## src/rtl/pic_pkg.sv

```systemverilog
// Shared widths, flush opcode and quadrature phase encoding for the pic fetch front end.
package pic_pkg;

    localparam int PC_W        = 8;
    localparam int OP_W        = 14;
    localparam int STACK_DEPTH = 8;
    localparam logic [OP_W-1:0] NOP_OP = 14'h0000;

    typedef enum logic [1:0] {Q1 = 2'd0, Q2 = 2'd1, Q3 = 2'd2, Q4 = 2'd3} phase_t;

    function automatic logic [3:0] phase_strobe(input phase_t p);
        return 4'b0001 << p;
    endfunction

endpackage

```

## src/rtl/pic_stack.sv

```systemverilog
// Circular hardware return stack: wraps silently on overflow/underflow and flags each with a one-clock pulse.
module pic_stack #(
    parameter int DEPTH = 8,
    parameter int W     = 8
) (
    input  logic         clk,
    input  logic         reset,
    input  logic         push,
    input  logic         pop,
    input  logic [W-1:0] push_data,
    output logic [W-1:0] pop_data,
    output logic         ovf,
    output logic         unf
);

    localparam int SP_W  = $clog2(DEPTH);
    localparam int OCC_W = $clog2(DEPTH + 1);
    localparam logic [OCC_W-1:0] FULL = OCC_W'(DEPTH);

    logic [W-1:0]     mem [DEPTH];
    logic [SP_W-1:0]  sp;
    logic [SP_W-1:0]  sp_dec;
    logic [OCC_W-1:0] occ;

    assign sp_dec   = sp - SP_W'(1);
    assign pop_data = mem[sp_dec];

    always_ff @(posedge clk) begin
        if (push) begin
            mem[sp] <= push_data;
        end
    end

    // Occupancy only tracks fullness for the pulses; sp keeps wrapping regardless.
    always_ff @(posedge clk or negedge reset) begin
        if (!reset) begin
            sp  <= '0;
            occ <= '0;
            ovf <= 1'b0;
            unf <= 1'b0;
        end else begin
            ovf <= push && (occ == FULL);
            unf <= pop && !push && (occ == '0);
            if (push) begin
                sp <= sp + SP_W'(1);
                if (occ != FULL) occ <= occ + OCC_W'(1);
            end else if (pop) begin
                sp <= sp_dec;
                if (occ != '0) occ <= occ - OCC_W'(1);
            end
        end
    end

endmodule

```

## src/rtl/pic_fetch.sv

```systemverilog
// pic instruction fetch: Q1..Q4 phase strobes, program counter, instruction register and return stack.
module pic_fetch
    import pic_pkg::*;
(
    input  logic            clk,
    input  logic            reset,
    input  logic [OP_W-1:0] prog_data,
    input  logic            jump_en,
    input  logic            call_en,
    input  logic            ret_en,
    input  logic            skip_en,
    input  logic [PC_W-1:0] jump_addr,
    output logic [PC_W-1:0] counter,
    output logic [OP_W-1:0] opcode,
    output logic            clk1,
    output logic            clk2,
    output logic            clk3,
    output logic            clk4,
    output logic            stack_ovf,
    output logic            stack_unf
);

    phase_t          phase;
    phase_t          phase_nxt;
    logic [3:0]      strobe;
    logic            update;
    logic            push;
    logic            pop;
    logic [PC_W-1:0] top;
    logic [PC_W-1:0] counter_nxt;
    logic [OP_W-1:0] opcode_nxt;

    assign phase_nxt = phase_t'(phase + 2'd1);
    assign {clk4, clk3, clk2, clk1} = strobe;
    assign update = strobe[3];

    always_ff @(posedge clk or negedge reset) begin
        if (!reset) begin
            phase  <= Q1;
            strobe <= 4'b0001;
        end else begin
            phase  <= phase_nxt;
            strobe <= phase_strobe(phase_nxt);
        end
    end

    // Return beats jump beats sequential; any redirect or skip discards the prefetched word.
    always_comb begin
        counter_nxt = counter + PC_W'(1);
        opcode_nxt  = prog_data;
        push        = 1'b0;
        pop         = 1'b0;
        if (ret_en) begin
            counter_nxt = top;
            pop         = update;
        end else if (jump_en) begin
            counter_nxt = jump_addr;
            push        = update && call_en;
        end
        if (ret_en || jump_en || skip_en) begin
            opcode_nxt = NOP_OP;
        end
    end

    always_ff @(posedge clk or negedge reset) begin
        if (!reset) begin
            counter <= '0;
            opcode  <= NOP_OP;
        end else if (update) begin
            counter <= counter_nxt;
            opcode  <= opcode_nxt;
        end
    end

    pic_stack #(
        .DEPTH(STACK_DEPTH),
        .W    (PC_W)
    ) u_stack (
        .clk      (clk),
        .reset    (reset),
        .push     (push),
        .pop      (pop),
        .push_data(counter),
        .pop_data (top),
        .ovf      (stack_ovf),
        .unf      (stack_unf)
    );

endmodule

```

## config.mk

```make
export PLATFORM = ihp-sg13g2
export DESIGN_NAME = pic_fetch
export DESIGN_NICKNAME = d
export VERILOG_FILES = /design/src/rtl/pic_pkg.sv /design/src/rtl/pic_stack.sv /design/src/rtl/pic_fetch.sv
export SDC_FILE = /design/constraint.sdc
export NUM_CORES = 1
export LEC_CHECK = 0
export BUFFER_PORTS_ARGS = -buffer_cell sg13g2_buf_2
export CAP_MARGIN = 20
export CORE_ASPECT_RATIO = 1.5
export CORE_MARGIN = 20
export CORE_UTILIZATION = 63
export CTS_CLUSTER_DIAMETER = 200
export DETAILED_ROUTE_END_ITERATION = 7
export HOLD_SLACK_MARGIN = 0.12
export PLACE_DENSITY = 0.95
export SYNTH_ARGS = -nofsm -noshare
export SYNTH_HDL_FRONTEND = slang
export SYNTH_SLANG_ARGS = --single-unit
```

## constraint.sdc

```tcl
create_clock -name clk -period 2.75 [get_ports clk]
set_input_delay 0.1375 -clock clk [delete_from_list [all_inputs] [get_ports clk]]
set_output_delay 0.1375 -clock clk [all_outputs]
set_load 0.005 [all_outputs]
```

; Word-level counts from Yosys, hierarchy flattened
; Memories as Yosys holds them, arrays and structs flattened.
; Index checks and enable logic that the tools add are counted.
[word_totals]
ff_bits = 37
word_cells = 45
in_bits = 28
n_memories = 1
mem_bits_rw = 64
out_inout_bits = 28
[mem_list]
columns = name, depth, word_bits, rd, rd_clocked_by_memory_dff, wr, line_no
row1 = u_stack.mem, 8, 8, 1, 0, 1, pic_stack.sv:20  ; logic [W-1:0] mem [DEPTH];
[op_classes]
reduce_logical = 12
muxes = 14
n_eq_ne = 3
add_sub_neg = 6
n_shift = 1
[ops]
columns = operator, count
row1 = $mux W4, 4
row2 = $mux W8, 2
row3 = $mux W14, 1
row4 = $add A8 B1 Y8 const B, 1
row5 = $mux W3, 2
row6 = $mux W1, 5
row7 = $add A4 B1 Y4 const B, 1
row8 = $eq A4 B4 Y1 const B, 1
row9 = $logic_and A1 B1 Y1, 4
row10 = $logic_not A4 Y1, 1
row11 = $ne A4 B4 Y1 const B, 1
row12 = $reduce_bool A2 Y1, 2
row13 = $reduce_bool A4 Y1, 1
row14 = $shl A1 B2 Y4 const A, 1
row15 = $sub A4 B1 Y4 const B, 1
row16 = $add A3 B1 Y3 const B, 1
row17 = $reduce_and A3 Y1, 1
row18 = $sub A3 B1 Y3 const B, 1
row19 = $add A2 B1 Y2 const B, 1
row20 = $logic_or A1 B1 Y1, 2
row21 = $ne A2 B2 Y1 const B, 1
row22 = $logic_not A1 Y1, 1

; Depth between registers and ports, before layout
; Gate-level depths: netlist of run 1.
[depth]
word_depth = 6
ltp_mapped = 7
ltp_nobuf = 5

; Hierarchy
; Synthesis of run 1 repeated with hierarchy kept, for this count alone.
[hier_totals]
hier_cells = 390
hier_area_um2 = 8624.9
[modules_own_cells]
columns = module, cells_per_inst, seq_area_each_um2, area_per_inst_um2, instances
row1 = pic_stack, 262, 3576.2, 6328.4, 1
row2 = pic_fetch, 128, 1371.7, 2296.5, 1

; Least setup slack after synthesis of run 1
; No wires, ideal clock.
[synth_path]
path_kind = reg2reg
startpoint = register u_stack.sp[1]
endpoint = memory u_stack.mem[7][3]
arrival_time_ns = 0.937
n_path_buf = 3
setup_slack_ns = 1.691
t_required_ns = 2.628
stages_incl_launch_ff = 7
path_cell_list = dfrbpq_1 > buf_16 > buf_2 > and2_1 > and3_2 > buf_8 > mux2_1
[synth_lines]
columns = item, line_no
row1 = start: declaration, pic_stack.sv:21  ; logic [SP_W-1:0] sp;
row2 = start signal: assignment, pic_stack.sv:45  ; sp <= sp + SP_W'(1);
row3 = start signal: assignment, pic_stack.sv:48  ; sp <= sp_dec;
row4 = end: declaration, pic_stack.sv:20
; Straight into the memory's write port.

==> results of run 1 <==
-- per-layer routing --
layer   wire length, um  part of all wire, %
Metal3             8215                   40
Metal5              141                 0.68
Metal4             2242                   11
Metal2            10160                   49
-- logic make-up after synthesis --
logic type	count (synthesis)	synth area share [%]
AO/OA/AOI/OAI	74	8.665
multiplexers	84	18.41
flip-flops	101	55.41
AND/OR/NAND/NOR	84	9.286
buffers and inverters	64	7.173
other	1	0.08128
XOR/XNOR	6	0.9753
-- metrics by stage --
step | setup slack (ns) | utilization (%) | instances | total power, W | hold slack [ns]
3_5_place_dp | 1.093 | 71.14 | 528 | 0.003228 | 0.2854
6_report | 1.093 | 79.27 | 574 | 0.004645 | 0.1418
3_3_place_gp | 1.157 | 71.14 | 528 | 0.003184 | 0.2681
2_1_floorplan | 1.691 | - | 477 | 0.003047 | 0.2345
4_1_cts | 1.240 | 79.27 | 574 | 0.004590 | 0.1308
5_1_grt | 1.044 | 79.27 | 574 | 0.004775 | 0.1575
-- layout make-up --
class	count	area, sq um	share of cell area [%]
inverters	21	117.9	1.097
clock inverters	11	59.88	0.5570
clock buffers	17	749.3	6.970
repair buffers	112	1076	10.01
multi-input cells	248	3335	31.02
tie cells	64	464.5	4.321
flip-flops and latches	101	4948	46.03
-- cells in the mapped netlist (6+ instances only) --
cell and number:
a21oi_1 18, a221oi_1 9, a22oi_1 28, and2_1 6
buf_1 21, buf_2 8, buf_4 6, buf_8 7
dfrbpq_1 101, inv_1 19, mux2_1 78, mux4_1 6
nand2_1 14, nand3_1 7, nor2_1 14, nor2b_1 7
nor3_1 7, o21ai_1 18
-- flip-flops by register name, summed over array words and instances (netlist names) --
| register | flops |
|---|---|
| counter | 8 |
| opcode | 14 |
| phase | 2 |
| strobe | 4 |
| u_stack.mem | 64 |
| u_stack.occ | 4 |
| u_stack.ovf | 1 |
| u_stack.sp | 3 |
| u_stack.unf | 1 |
-- worst max-delay path, stage by stage (launching register included) --
cell and delay [ns]:
dfrbpq_1 0.21, buf_1 0.19, inv_2 0.11, buf_1 0.18, nor3_2 0.27, a22oi_1 0.11, dlygate4sd3_1 0.41, inv_1 0.05
-- power by group through the flow --
stage / Clock (W) / Combinational (W) / Sequential, W
floorplan: 0 / 0.000663 / 0.00238
global placement: 0 / 0.000742 / 0.00244
detailed placement: 0 / 0.000775 / 0.00245
CTS: 0.00133 / 0.000819 / 0.00244
global route: 0.00140 / 0.000908 / 0.00247
finish: 0.00134 / 0.000852 / 0.00245
-- worst max path at each step --
stage	startpoint	slack, ns	cells after the start	end
CTS	u_stack.sp[0]	1.24	6	counter[0]
floorplan	u_stack.sp[1]	1.69	6	u_stack.mem[7][3]
finish	strobe[3]	1.09	7	opcode[7]
global placement	jump_en	1.16	6	u_stack.mem[0][5]
global route	strobe[3]	1.04	7	opcode[11]
detailed placement	jump_en	1.09	6	u_stack.mem[2][3]
==> reports/qor.yml, run 1 <==
outcome:
  status: "finished with violations"
  violations: "max-fanout violations"
sta:
  slew_headroom_pct: 77.38
  slew_violations: 0
  fanout_violations: 1
  max_freq_mhz: 603.6
  setup_viol: 0
  rsz0062_at_grt: "false"
  min_period_over_period_pct: 60.24
  hold_viol: 0
  period_needed_ns: 1.657
  worst_slew_pin_slew_ns: 0.5671
  fin_setup_tns_ns: 0
  clock_skew_ns: 0.008409
global_routing:
  globalRoute.totalOverflow: 0
  top_usage_layer: "Metal2"
  metal2_usage_pct: 31.45
  grt_use_metal3_pct: 15.05
  antenna_found_initial: 0
  grt_pass1_vias: 4121
  grt_start_max_net_pins: 17
  track_usage_pct: 11.38
  grtUsagemetal4_pct: 1.711
  grt_pass1_wl_mm: 31.37
power:
  powerDensity_mw_per_mm2: 432.1
  power_frac_comb_pct: 18.3
  power_switching_w: 0.001052
  p_sw_share_pct: 22.65
  p_clk_share_pct: 28.9
  p_leak_nw: 280.7
  ir_worst_vdd_mv: 4.243
  power.internal_w: 0.003593
  seq_power_share_pct: 52.8
min_path:
  min_path_type: "in2reg"
  hold_path_depth: 4
  hold_path_end: "opcode[9]"
  hp-start: "skip_en"
setup_path:
  path_class: "reg2reg"
  reg2reg_to: "opcode[7]"
  cp-start-kind: "flip-flop"
  rr_startpoint: "strobe[3]"
  end_kind: "flip-flop"
  path_max_fanout: 8
  worstRegToRegCells: 7
  arrival_ns: 1.83
  rrSetupSlack_ns: 1.09
  crit_required_ns: 2.92
floorplanning:
  die-area_sq_mm: 0.02550
  io-pin-count: 56
  n_tap_cell: 0
  fp.dieW_um: 137.2
  core_sq_mm: 0.01356
  die_h_um: 185.8
  rows: 37
  start_util_pct: 65.85
clock_network:
  clock-sinks: 101
  clk_latency_ns: 0.30
  clkSlewWorstSetupHoldPaths_ns: 0.03
  cts_setup_buffers: 0
  h-tree-depth: 4
  cts_buffers: 17
  cts-hold-fix-buffers: 18
  cts.repair.resized: 0
  cts_tree: "done"
  clockBufferDepth: 2
  root_buffer: "buf_8"
route:
  wirelength_mm: 20.76
  vias_per_cell: 7.280
  num_vias: 4179
  drc: 0
  dr.pass1.iters: 4
  drtAntennaViolNets: 0
  drt_iter0_markers: 293
  drt-wirelength-per-cell_um: 36.16
run:
  cap_violations: 0
yosys:
  yosys.area.top_type_share_pct: 55.41
  synth_seq_cells: 101
  yosysSeqAreaShare_pct: 55.41
  yosys_warnings: 1
  synth_top_area_cell: "dfrbpq_1"
  synth_cell_types: 38
  synth_area_sq_mm: 0.008930
  synth.avg_cell_area_sq_um: 21.57
  synth.area.top_cells: "dfrbpq_1 (55%), mux2_1 (16%), a22oi_1 (3.4%), mux4_1 (2.6%), buf_8 (1.8%)"
  syn_inst: 414
  synth_ff_type: "dfrbpq_1"
final_layout:
  layout_common_cells: "dfrbpq_1 (101), mux2_1 (78), tiehi (64)"
  drive_above_1_share_pct: 14.81
  layout.cells.most_common: "dfrbpq_1"
  area_delta_synth_final_pct: 20.38
  final_area_sq_mm: 0.01075
  nFillCells: 389
  n_antenna_cell: 0
  final_nets: 593
placed_design:
  dpl-instance-area_sq_mm: 0.009647
  gp_congestion: 0.5823
  dp_hpwl_mm: 12.37
  port_buffers: 55
No activity file was read; power rests on OpenSTA's default activity.
==> run 2: changes to the inputs <==
--- a/config.mk
+++ b/config.mk
@@ -5,15 +5,16 @@
 export SDC_FILE = /design/constraint.sdc
 export NUM_CORES = 1
 export LEC_CHECK = 0
+export ABC_AREA = 1
 export BUFFER_PORTS_ARGS = -buffer_cell sg13g2_buf_2
 export CAP_MARGIN = 20
 export CORE_ASPECT_RATIO = 1.5
 export CORE_MARGIN = 20
-export CORE_UTILIZATION = 63
+export CORE_UTILIZATION = 58
 export CTS_CLUSTER_DIAMETER = 200
 export DETAILED_ROUTE_END_ITERATION = 7
 export HOLD_SLACK_MARGIN = 0.12
-export PLACE_DENSITY = 0.95
+export PLACE_DENSITY = 0.94
 export SYNTH_ARGS = -nofsm -noshare
 export SYNTH_HDL_FRONTEND = slang
 export SYNTH_SLANG_ARGS = --single-unit
==> constraint.sdc (replaced) <==
create_clock -name clk -period 1.7 [get_ports clk]
set_input_delay 0.085 -clock clk [delete_from_list [all_inputs] [get_ports clk]]
set_output_delay 0.085 -clock clk [all_outputs]
set_load 0.005 [all_outputs]
==> run 2 against run 1 <==
Compared with the run above: the run still ends with max-fanout violations unresolved; area after synthesis decreased by 3.7%; via count up 18%; global-route usage rose by 1.1 points; hold slack improved by 0.013 ns; power is 69% higher; critical path depth grew 3; clock skew increased by 0.0012 ns; flip-flop and latch count did not move; combinational power rose by 84%.
==> reports/qor.yml, run 2 <==
yosys:
  yosys.area.top_type_share_pct: 57.56
  synth_area_sq_mm: 0.008597
  synth_ff_type: "dfrbpq_1"
  synth.area.top_cells: "dfrbpq_1 (58%), o21ai_1 (8.8%), nand2_1 (8.6%), nand3_1 (4.2%), inv_1 (2.6%)"
  yosys_warnings: 1
  synth.most_common_cell: "nand2_1"
  synth_top_area_cell: "dfrbpq_1"
  synth_seq_cells: 101
  synth.avg_cell_area_sq_um: 16.63
  yosysSeqAreaShare_pct: 57.56
  synth_cell_types: 30
  synth_commonest_cells: "nand2_1 (102), dfrbpq_1 (101), o21ai_1 (83), inv_1 (41), nand3_1 (40)"
  syn_inst: 517
sta:
  rsz0062_at_grt: "false"
  setup_viol: 0
  fin_setup_tns_ns: 0
  max_freq_mhz: 625.8
  clock_skew_ns: 0.009620
  slew_violations: 0
  slew_headroom_pct: 87.04
  min_period_over_period_pct: 94.00
  fanout_violations: 1
  period_needed_ns: 1.598
  hold_viol: 0
  worst_slew_pin_slew_ns: 0.3250
final_layout:
  area_delta_synth_final_pct: 26.45
  fin_cells: 717
  drive_above_1_share_pct: 12.83
  regMostFlops: "u_stack.mem"
  final_core_utilization_pct: 76.53
  reg.largest.list: "u_stack.mem x64, opcode x14, counter x8"
  layout.cells.most_common: "nand2_1"
  largest_reg_flops: 64
  n_antenna_cell: 0
  final_nets: 736
  layout_common_cells: "nand2_1 (102), dfrbpq_1 (101), o21ai_1 (83)"
  final_area_sq_mm: 0.01087
placed_design:
  gp_congestion: 0.5467
  port_buffers: 55
  dp_hpwl_mm: 13.89
  dp_cells: 659
  dpl-instance-area_sq_mm: 0.009582
global_routing:
  grt_pass1_vias: 4685
  track_usage_pct: 12.49
  grt_start_max_net_pins: 17
  antenna_found_initial: 0
  grt_pass1_wl_mm: 35.68
  globalRoute.totalOverflow: 0
floorplanning:
  core_sq_mm: 0.01420
  n_tap_cell: 0
  rows: 38
  fp.dieW_um: 139.4
  start_util_pct: 60.53
  die_h_um: 189.1
  io-pin-count: 56
  die-area_sq_mm: 0.02636
power:
  total_power_w: 0.007857
  powerDensity_mw_per_mm2: 722.8
  p_leak_nw: 307.5
  power_switching_w: 0.002099
  seq_power_share_pct: 52.1
  power.internal_w: 0.005758
  ir_worst_vdd_mv: 7.524
  p_clk_share_pct: 27.9
  power_frac_comb_pct: 20.0
  p_sw_share_pct: 26.71
clock_network:
  cts_buffers: 17
  root_buffer: "buf_8"
  cts_tree: "done"
  clock-sinks: 101
  h-tree-depth: 4
  clockBufferDepth: 2
  clk_latency_ns: 0.30
  clkSlewWorstSetupHoldPaths_ns: 0.03
route:
  wl_metal3_mm: 7.970
  dr.pass1.iters: 5
  num_vias: 4940
  drt-metal2-wl_mm: 11.51
  drt_iter0_markers: 572
  wirelength_mm: 23.69
  drt-wirelength-per-cell_um: 33.03
  route.metal4.wl_mm: 4.150
  vias_per_cell: 6.890
  drtAntennaViolNets: 0
  drc: 0
run:
  cap_violations: 0
setup_path:
  crit_required_ns: 1.86
  path_class: "in2reg"
  cp-start-kind: "input port"
  startpoint: "ret_en"
  path_max_fanout: 8
  rr_startpoint: "u_stack.sp[0]"
  arrival_ns: 1.75
  end_kind: "flip-flop"
outcome:
  status: "finished with violations"
  violations: "max-fanout violations"
min_path:
  min_path_type: "in2reg"
  hp-start: "jump_addr[4]"
==> run 2: cell count changes in the layout (fill, tap and decap cells not counted), moves of 5 or more <==
cell and delta:
mux2_1 -78, a22oi_1 -9, nand3_1 +33, a221oi_1 -5
buf_1 +14, dlygate4sd3_1 +10, o21ai_1 +65, nor2_1 +12
and2_1 -6, nand2_1 +88, mux4_1 -6, nor2_2 +5
nand2_2 +7, inv_1 +21
==> run 2: repair_timing <==
action                     4_1_cts  5_1_grt
setup endpoints to repair        0        6
setup buffers                    0        2
hold endpoints to repair        23        0
resized for setup                0        3
hold buffers                    28        0
==> run 2: worst paths after layout <==
check,to,slack (ns),cells after the start
setup reg to reg,counter[0],0.14,7
setup / recovery,opcode[8],0.10,10
min in group asynchronous,opcode[11],0.38,2
max in group asynchronous,opcode[8],0.67,4
hold / removal,counter[4],0.15,4
hold reg to reg,u_stack.mem[1][5],0.29,2
==> run 2: per-stage QoR <==
stage | setup WS, ns | hold WS, ns
2_1_floorplan | 0.6014 | 0.1820
3_3_place_gp | 0.3700 | 0.2582
3_5_place_dp | 0.2950 | 0.2593
4_1_cts | 0.08026 | 0.1380
5_1_grt | 0.01670 | 0.1441
6_report | 0.1020 | 0.1544
==> run 2: worst max-delay path, stage by stage <==
cell	delay, ns
dlygate4sd3_1	0.40
buf_2	0.12
buf_2	0.14
nor2_2	0.10
inv_2	0.09
nor2_2	0.16
buf_1	0.11
nand3_1	0.07
dlygate4sd3_1	0.41
o21ai_1	0.05
==> run 2: cell families after synthesis <==
logic type	synth area share, %
compound gates	14.13
buf+inv	7.029
flops	57.56
xor+xnor	1.351
simple gates	19.84
other cells	0.08443
==> run 2: area by class of cell <==
cell class | instances | area [sq um]
timing repair buffer | 137 | 1350
multi-input combinational | 343 | 3041
tie | 64 | 464.5
sequential | 101 | 4948
fill | 486 | 3333
clock inverter | 11 | 59.88
inverter | 44 | 257.6
clock buffer | 17 | 749.3
==> run 2: power by group through the flow <==
stage / Clock (W) / Sequential, W / Combinational (W)
after floorplan: 0 / 0.00400 / 0.000934
after global placement: 0 / 0.00406 / 0.00132
after detailed placement: 0 / 0.00408 / 0.00140
after CTS: 0.00215 / 0.00406 / 0.00146
after global routing: 0.00228 / 0.00412 / 0.00170
final: 0.00219 / 0.00410 / 0.00157
==> run 2: routing by layer <==
| metal | share of wire, % | global-route usage, % |
|---|---|---|
| Metal3 | 34 | 14.32 |
| Metal5 | 0.22 | 0 |
| Metal2 | 49 | 34.02 |
| Metal4 | 18 | 4.673 |
==> run 3: changes to the inputs <==
--- a/config.mk
+++ b/config.mk
@@ -5,8 +5,7 @@
 export SDC_FILE = /design/constraint.sdc
 export NUM_CORES = 1
 export LEC_CHECK = 0
-export ABC_AREA = 1
-export BUFFER_PORTS_ARGS = -buffer_cell sg13g2_buf_2
+export BUFFER_PORTS_ARGS = -buffer_cell sg13g2_buf_1
 export CAP_MARGIN = 20
 export CORE_ASPECT_RATIO = 1.5
 export CORE_MARGIN = 20
@@ -14,7 +13,8 @@
 export CTS_CLUSTER_DIAMETER = 200
 export DETAILED_ROUTE_END_ITERATION = 7
 export HOLD_SLACK_MARGIN = 0.12
-export PLACE_DENSITY = 0.94
+export PLACE_DENSITY = 0.93
+export RECOVER_POWER = 50
 export SYNTH_ARGS = -nofsm -noshare
 export SYNTH_HDL_FRONTEND = slang
 export SYNTH_SLANG_ARGS = --single-unit
==> run 3 against run 2 <==
Compared with the run above: flip-flop and latch count stayed put; clock skew fell by 0.0027 ns; clock power hardly changed; sequential power down 2%; via count fell by 9.5%; hold slack lost 0.0023 ns; sequential share of layout area is 0.099 points higher; the flow finishes with violations (max-fanout violations, negative setup slack); global-route usage is 0.74 points lower; critical path depth down 4; largest cell class unchanged; maximum frequency shrank 7.2%; cell area hardly changed; die area rose by 2.9%.
==> reports/qor.yml, run 3 (synthesis results as in run 1) <==
placed_design:
  port_buffers: 55
  dp_hpwl_mm: 12.66
  gp_congestion: 0.5007
  dp_worst_setup_slack_ns: 0.2664
clock_network:
  cts_buffers: 17
  root_buffer: "buf_8"
  clockBufferDepth: 2
  h-tree-depth: 4
  clock-sinks: 101
  clk_latency_ns: 0.30
  clkSlewWorstSetupHoldPaths_ns: 0.03
  cts_tree: "done"
final_layout:
  regMostFlops: "u_stack.mem"
  nFillCells: 490
  final_nets: 610
  n_antenna_cell: 0
  layout_common_cells: "dfrbpq_1 (96), buf_1 (94), mux2_1 (78)"
  largest_reg_flops: 64
  area_delta_synth_final_pct: 21.68
  drive_above_1_share_pct: 7.107
  layout.cells.most_common: "dfrbpq_1"
  final_core_utilization_pct: 73.13
  reg.largest.list: "u_stack.mem x64, opcode x14, counter x8"
route:
  drt_iter0_markers: 692
  drtAntennaViolNets: 0
  drc: 0
  wirelength_mm: 24.38
  vias_per_cell: 7.562
  drt-wirelength-per-cell_um: 41.25
  num_vias: 4469
  dr.pass1.iters: 5
sta:
  slew_violations: 0
  max_freq_mhz: 580.9
  slew_headroom_pct: 78.12
  setup_viol: 1
  min_period_over_period_pct: 101.3
  hold_viol: 0
  period_needed_ns: 1.722
  setup_ws_ns: -0.02160
  worst_slew_pin_slew_ns: 0.5487
  fin_setup_tns_ns: -0.02160
  clock_skew_ns: 0.006930
  fanout_violations: 1
  holdWs_ns: 0.1521
floorplanning:
  die_h_um: 192.0
  start_util_pct: 60.10
  core_sq_mm: 0.01486
  io-pin-count: 56
  n_tap_cell: 0
  fp.dieW_um: 141.3
  die-area_sq_mm: 0.02713
  rows: 39
min_path:
  min_path_type: "in2reg"
  hp-start: "jump_addr[0]"
  hold_path_depth: 5
  hold_path_end: "counter[0]"
setup_path:
  arrival_ns: 1.90
  end_kind: "flip-flop"
  rr_startpoint: "u_stack.sp[2]"
  path_max_fanout: 8
  worstRegToRegCells: 6
  path_class: "reg2reg"
  reg2reg_to: "counter[6]"
  cp-start-kind: "flip-flop"
  rrSetupSlack_ns: -0.02
  crit_required_ns: 1.88
power:
  total_power_w: 0.007673
  ir_worst_vdd_mv: 10.83
  p_leak_nw: 352.9
  powerDensity_mw_per_mm2: 706.1
global_routing:
  grt_pass1_wl_mm: 34.11
  track_usage_pct: 11.75
  grt_start_max_net_pins: 17
  globalRoute.totalOverflow: 0
  grt_pass1_vias: 4243
  antenna_found_initial: 0
outcome:
  violations: "max-fanout violations, negative setup slack"
  status: "finished with violations"
run:
  cap_violations: 0
==> run 3: how the worst max path moves through the flow <==
stage | start | to | cells past startpoint | slack (ns)
CTS | strobe[3] | counter[6] | 6 | 0.03
floorplan | u_stack.sp[1] | u_stack.mem[7][3] | 6 | 0.64
detailed placement | jump_en | u_stack.mem[6][6] | 5 | 0.27
global route | u_stack.sp[1] | counter[6] | 7 | -0.002
global placement | u_stack.sp[1] | u_stack.mem[7][3] | 5 | 0.31
finish | u_stack.sp[2] | counter[6] | 6 | -0.02
==> run 3: cell type report <==
| type | instances | area (sq um) | share of cell area (%) |
|---|---|---|---|
| tie cells | 64 | 464.5 | 4.275 |
| clock inverters | 11 | 59.88 | 0.5510 |
| flip-flops and latches | 101 | 4957 | 45.62 |
| multi-input cells | 248 | 3317 | 30.52 |
| clock buffers | 17 | 749.3 | 6.896 |
| repair buffers | 129 | 1201 | 11.05 |
| inverters | 21 | 117.9 | 1.085 |
==> run 3: metal layers <==
layer | share of wire [%] | routed length, um | global-route usage [%]
Metal5 | 0.38 | 92 | 0
Metal4 | 16 | 3936 | 2.660
Metal3 | 36 | 8824 | 14.50
Metal2 | 47 | 11530 | 32.42
==> run 3: repair_timing <==
action                                  in CTS  in global routing
resized for setup                            0                 14
hold buffers                                27                  0
setup buffers                                0                  3
endpoints found under the setup margin       0                  6
endpoints found under the hold margin       23                  0
==> run 3: worst max-delay path, stage by stage (launching register included) <==
cell and delay (ns):
dfrbpq_1 0.31, nor2b_1 0.26, a22oi_1 0.15, o21ai_1 0.21, nor2_1 0.11, a221oi_1 0.11, dlygate4sd3_1 0.44
==> run 3: per-stage QoR <==
step                      cells  area (sq um)
after global placement      533          9587
after detailed placement    533          9587
final                       591         10870
after floorplan             477          9388
after CTS                   588         10840
after global routing        591         10870
==> run 3: power breakdown <==
group          internal (W)  switching, W
registers           0.00374      0.000277
logic              0.000659      0.000804
clock network       0.00143      0.000764
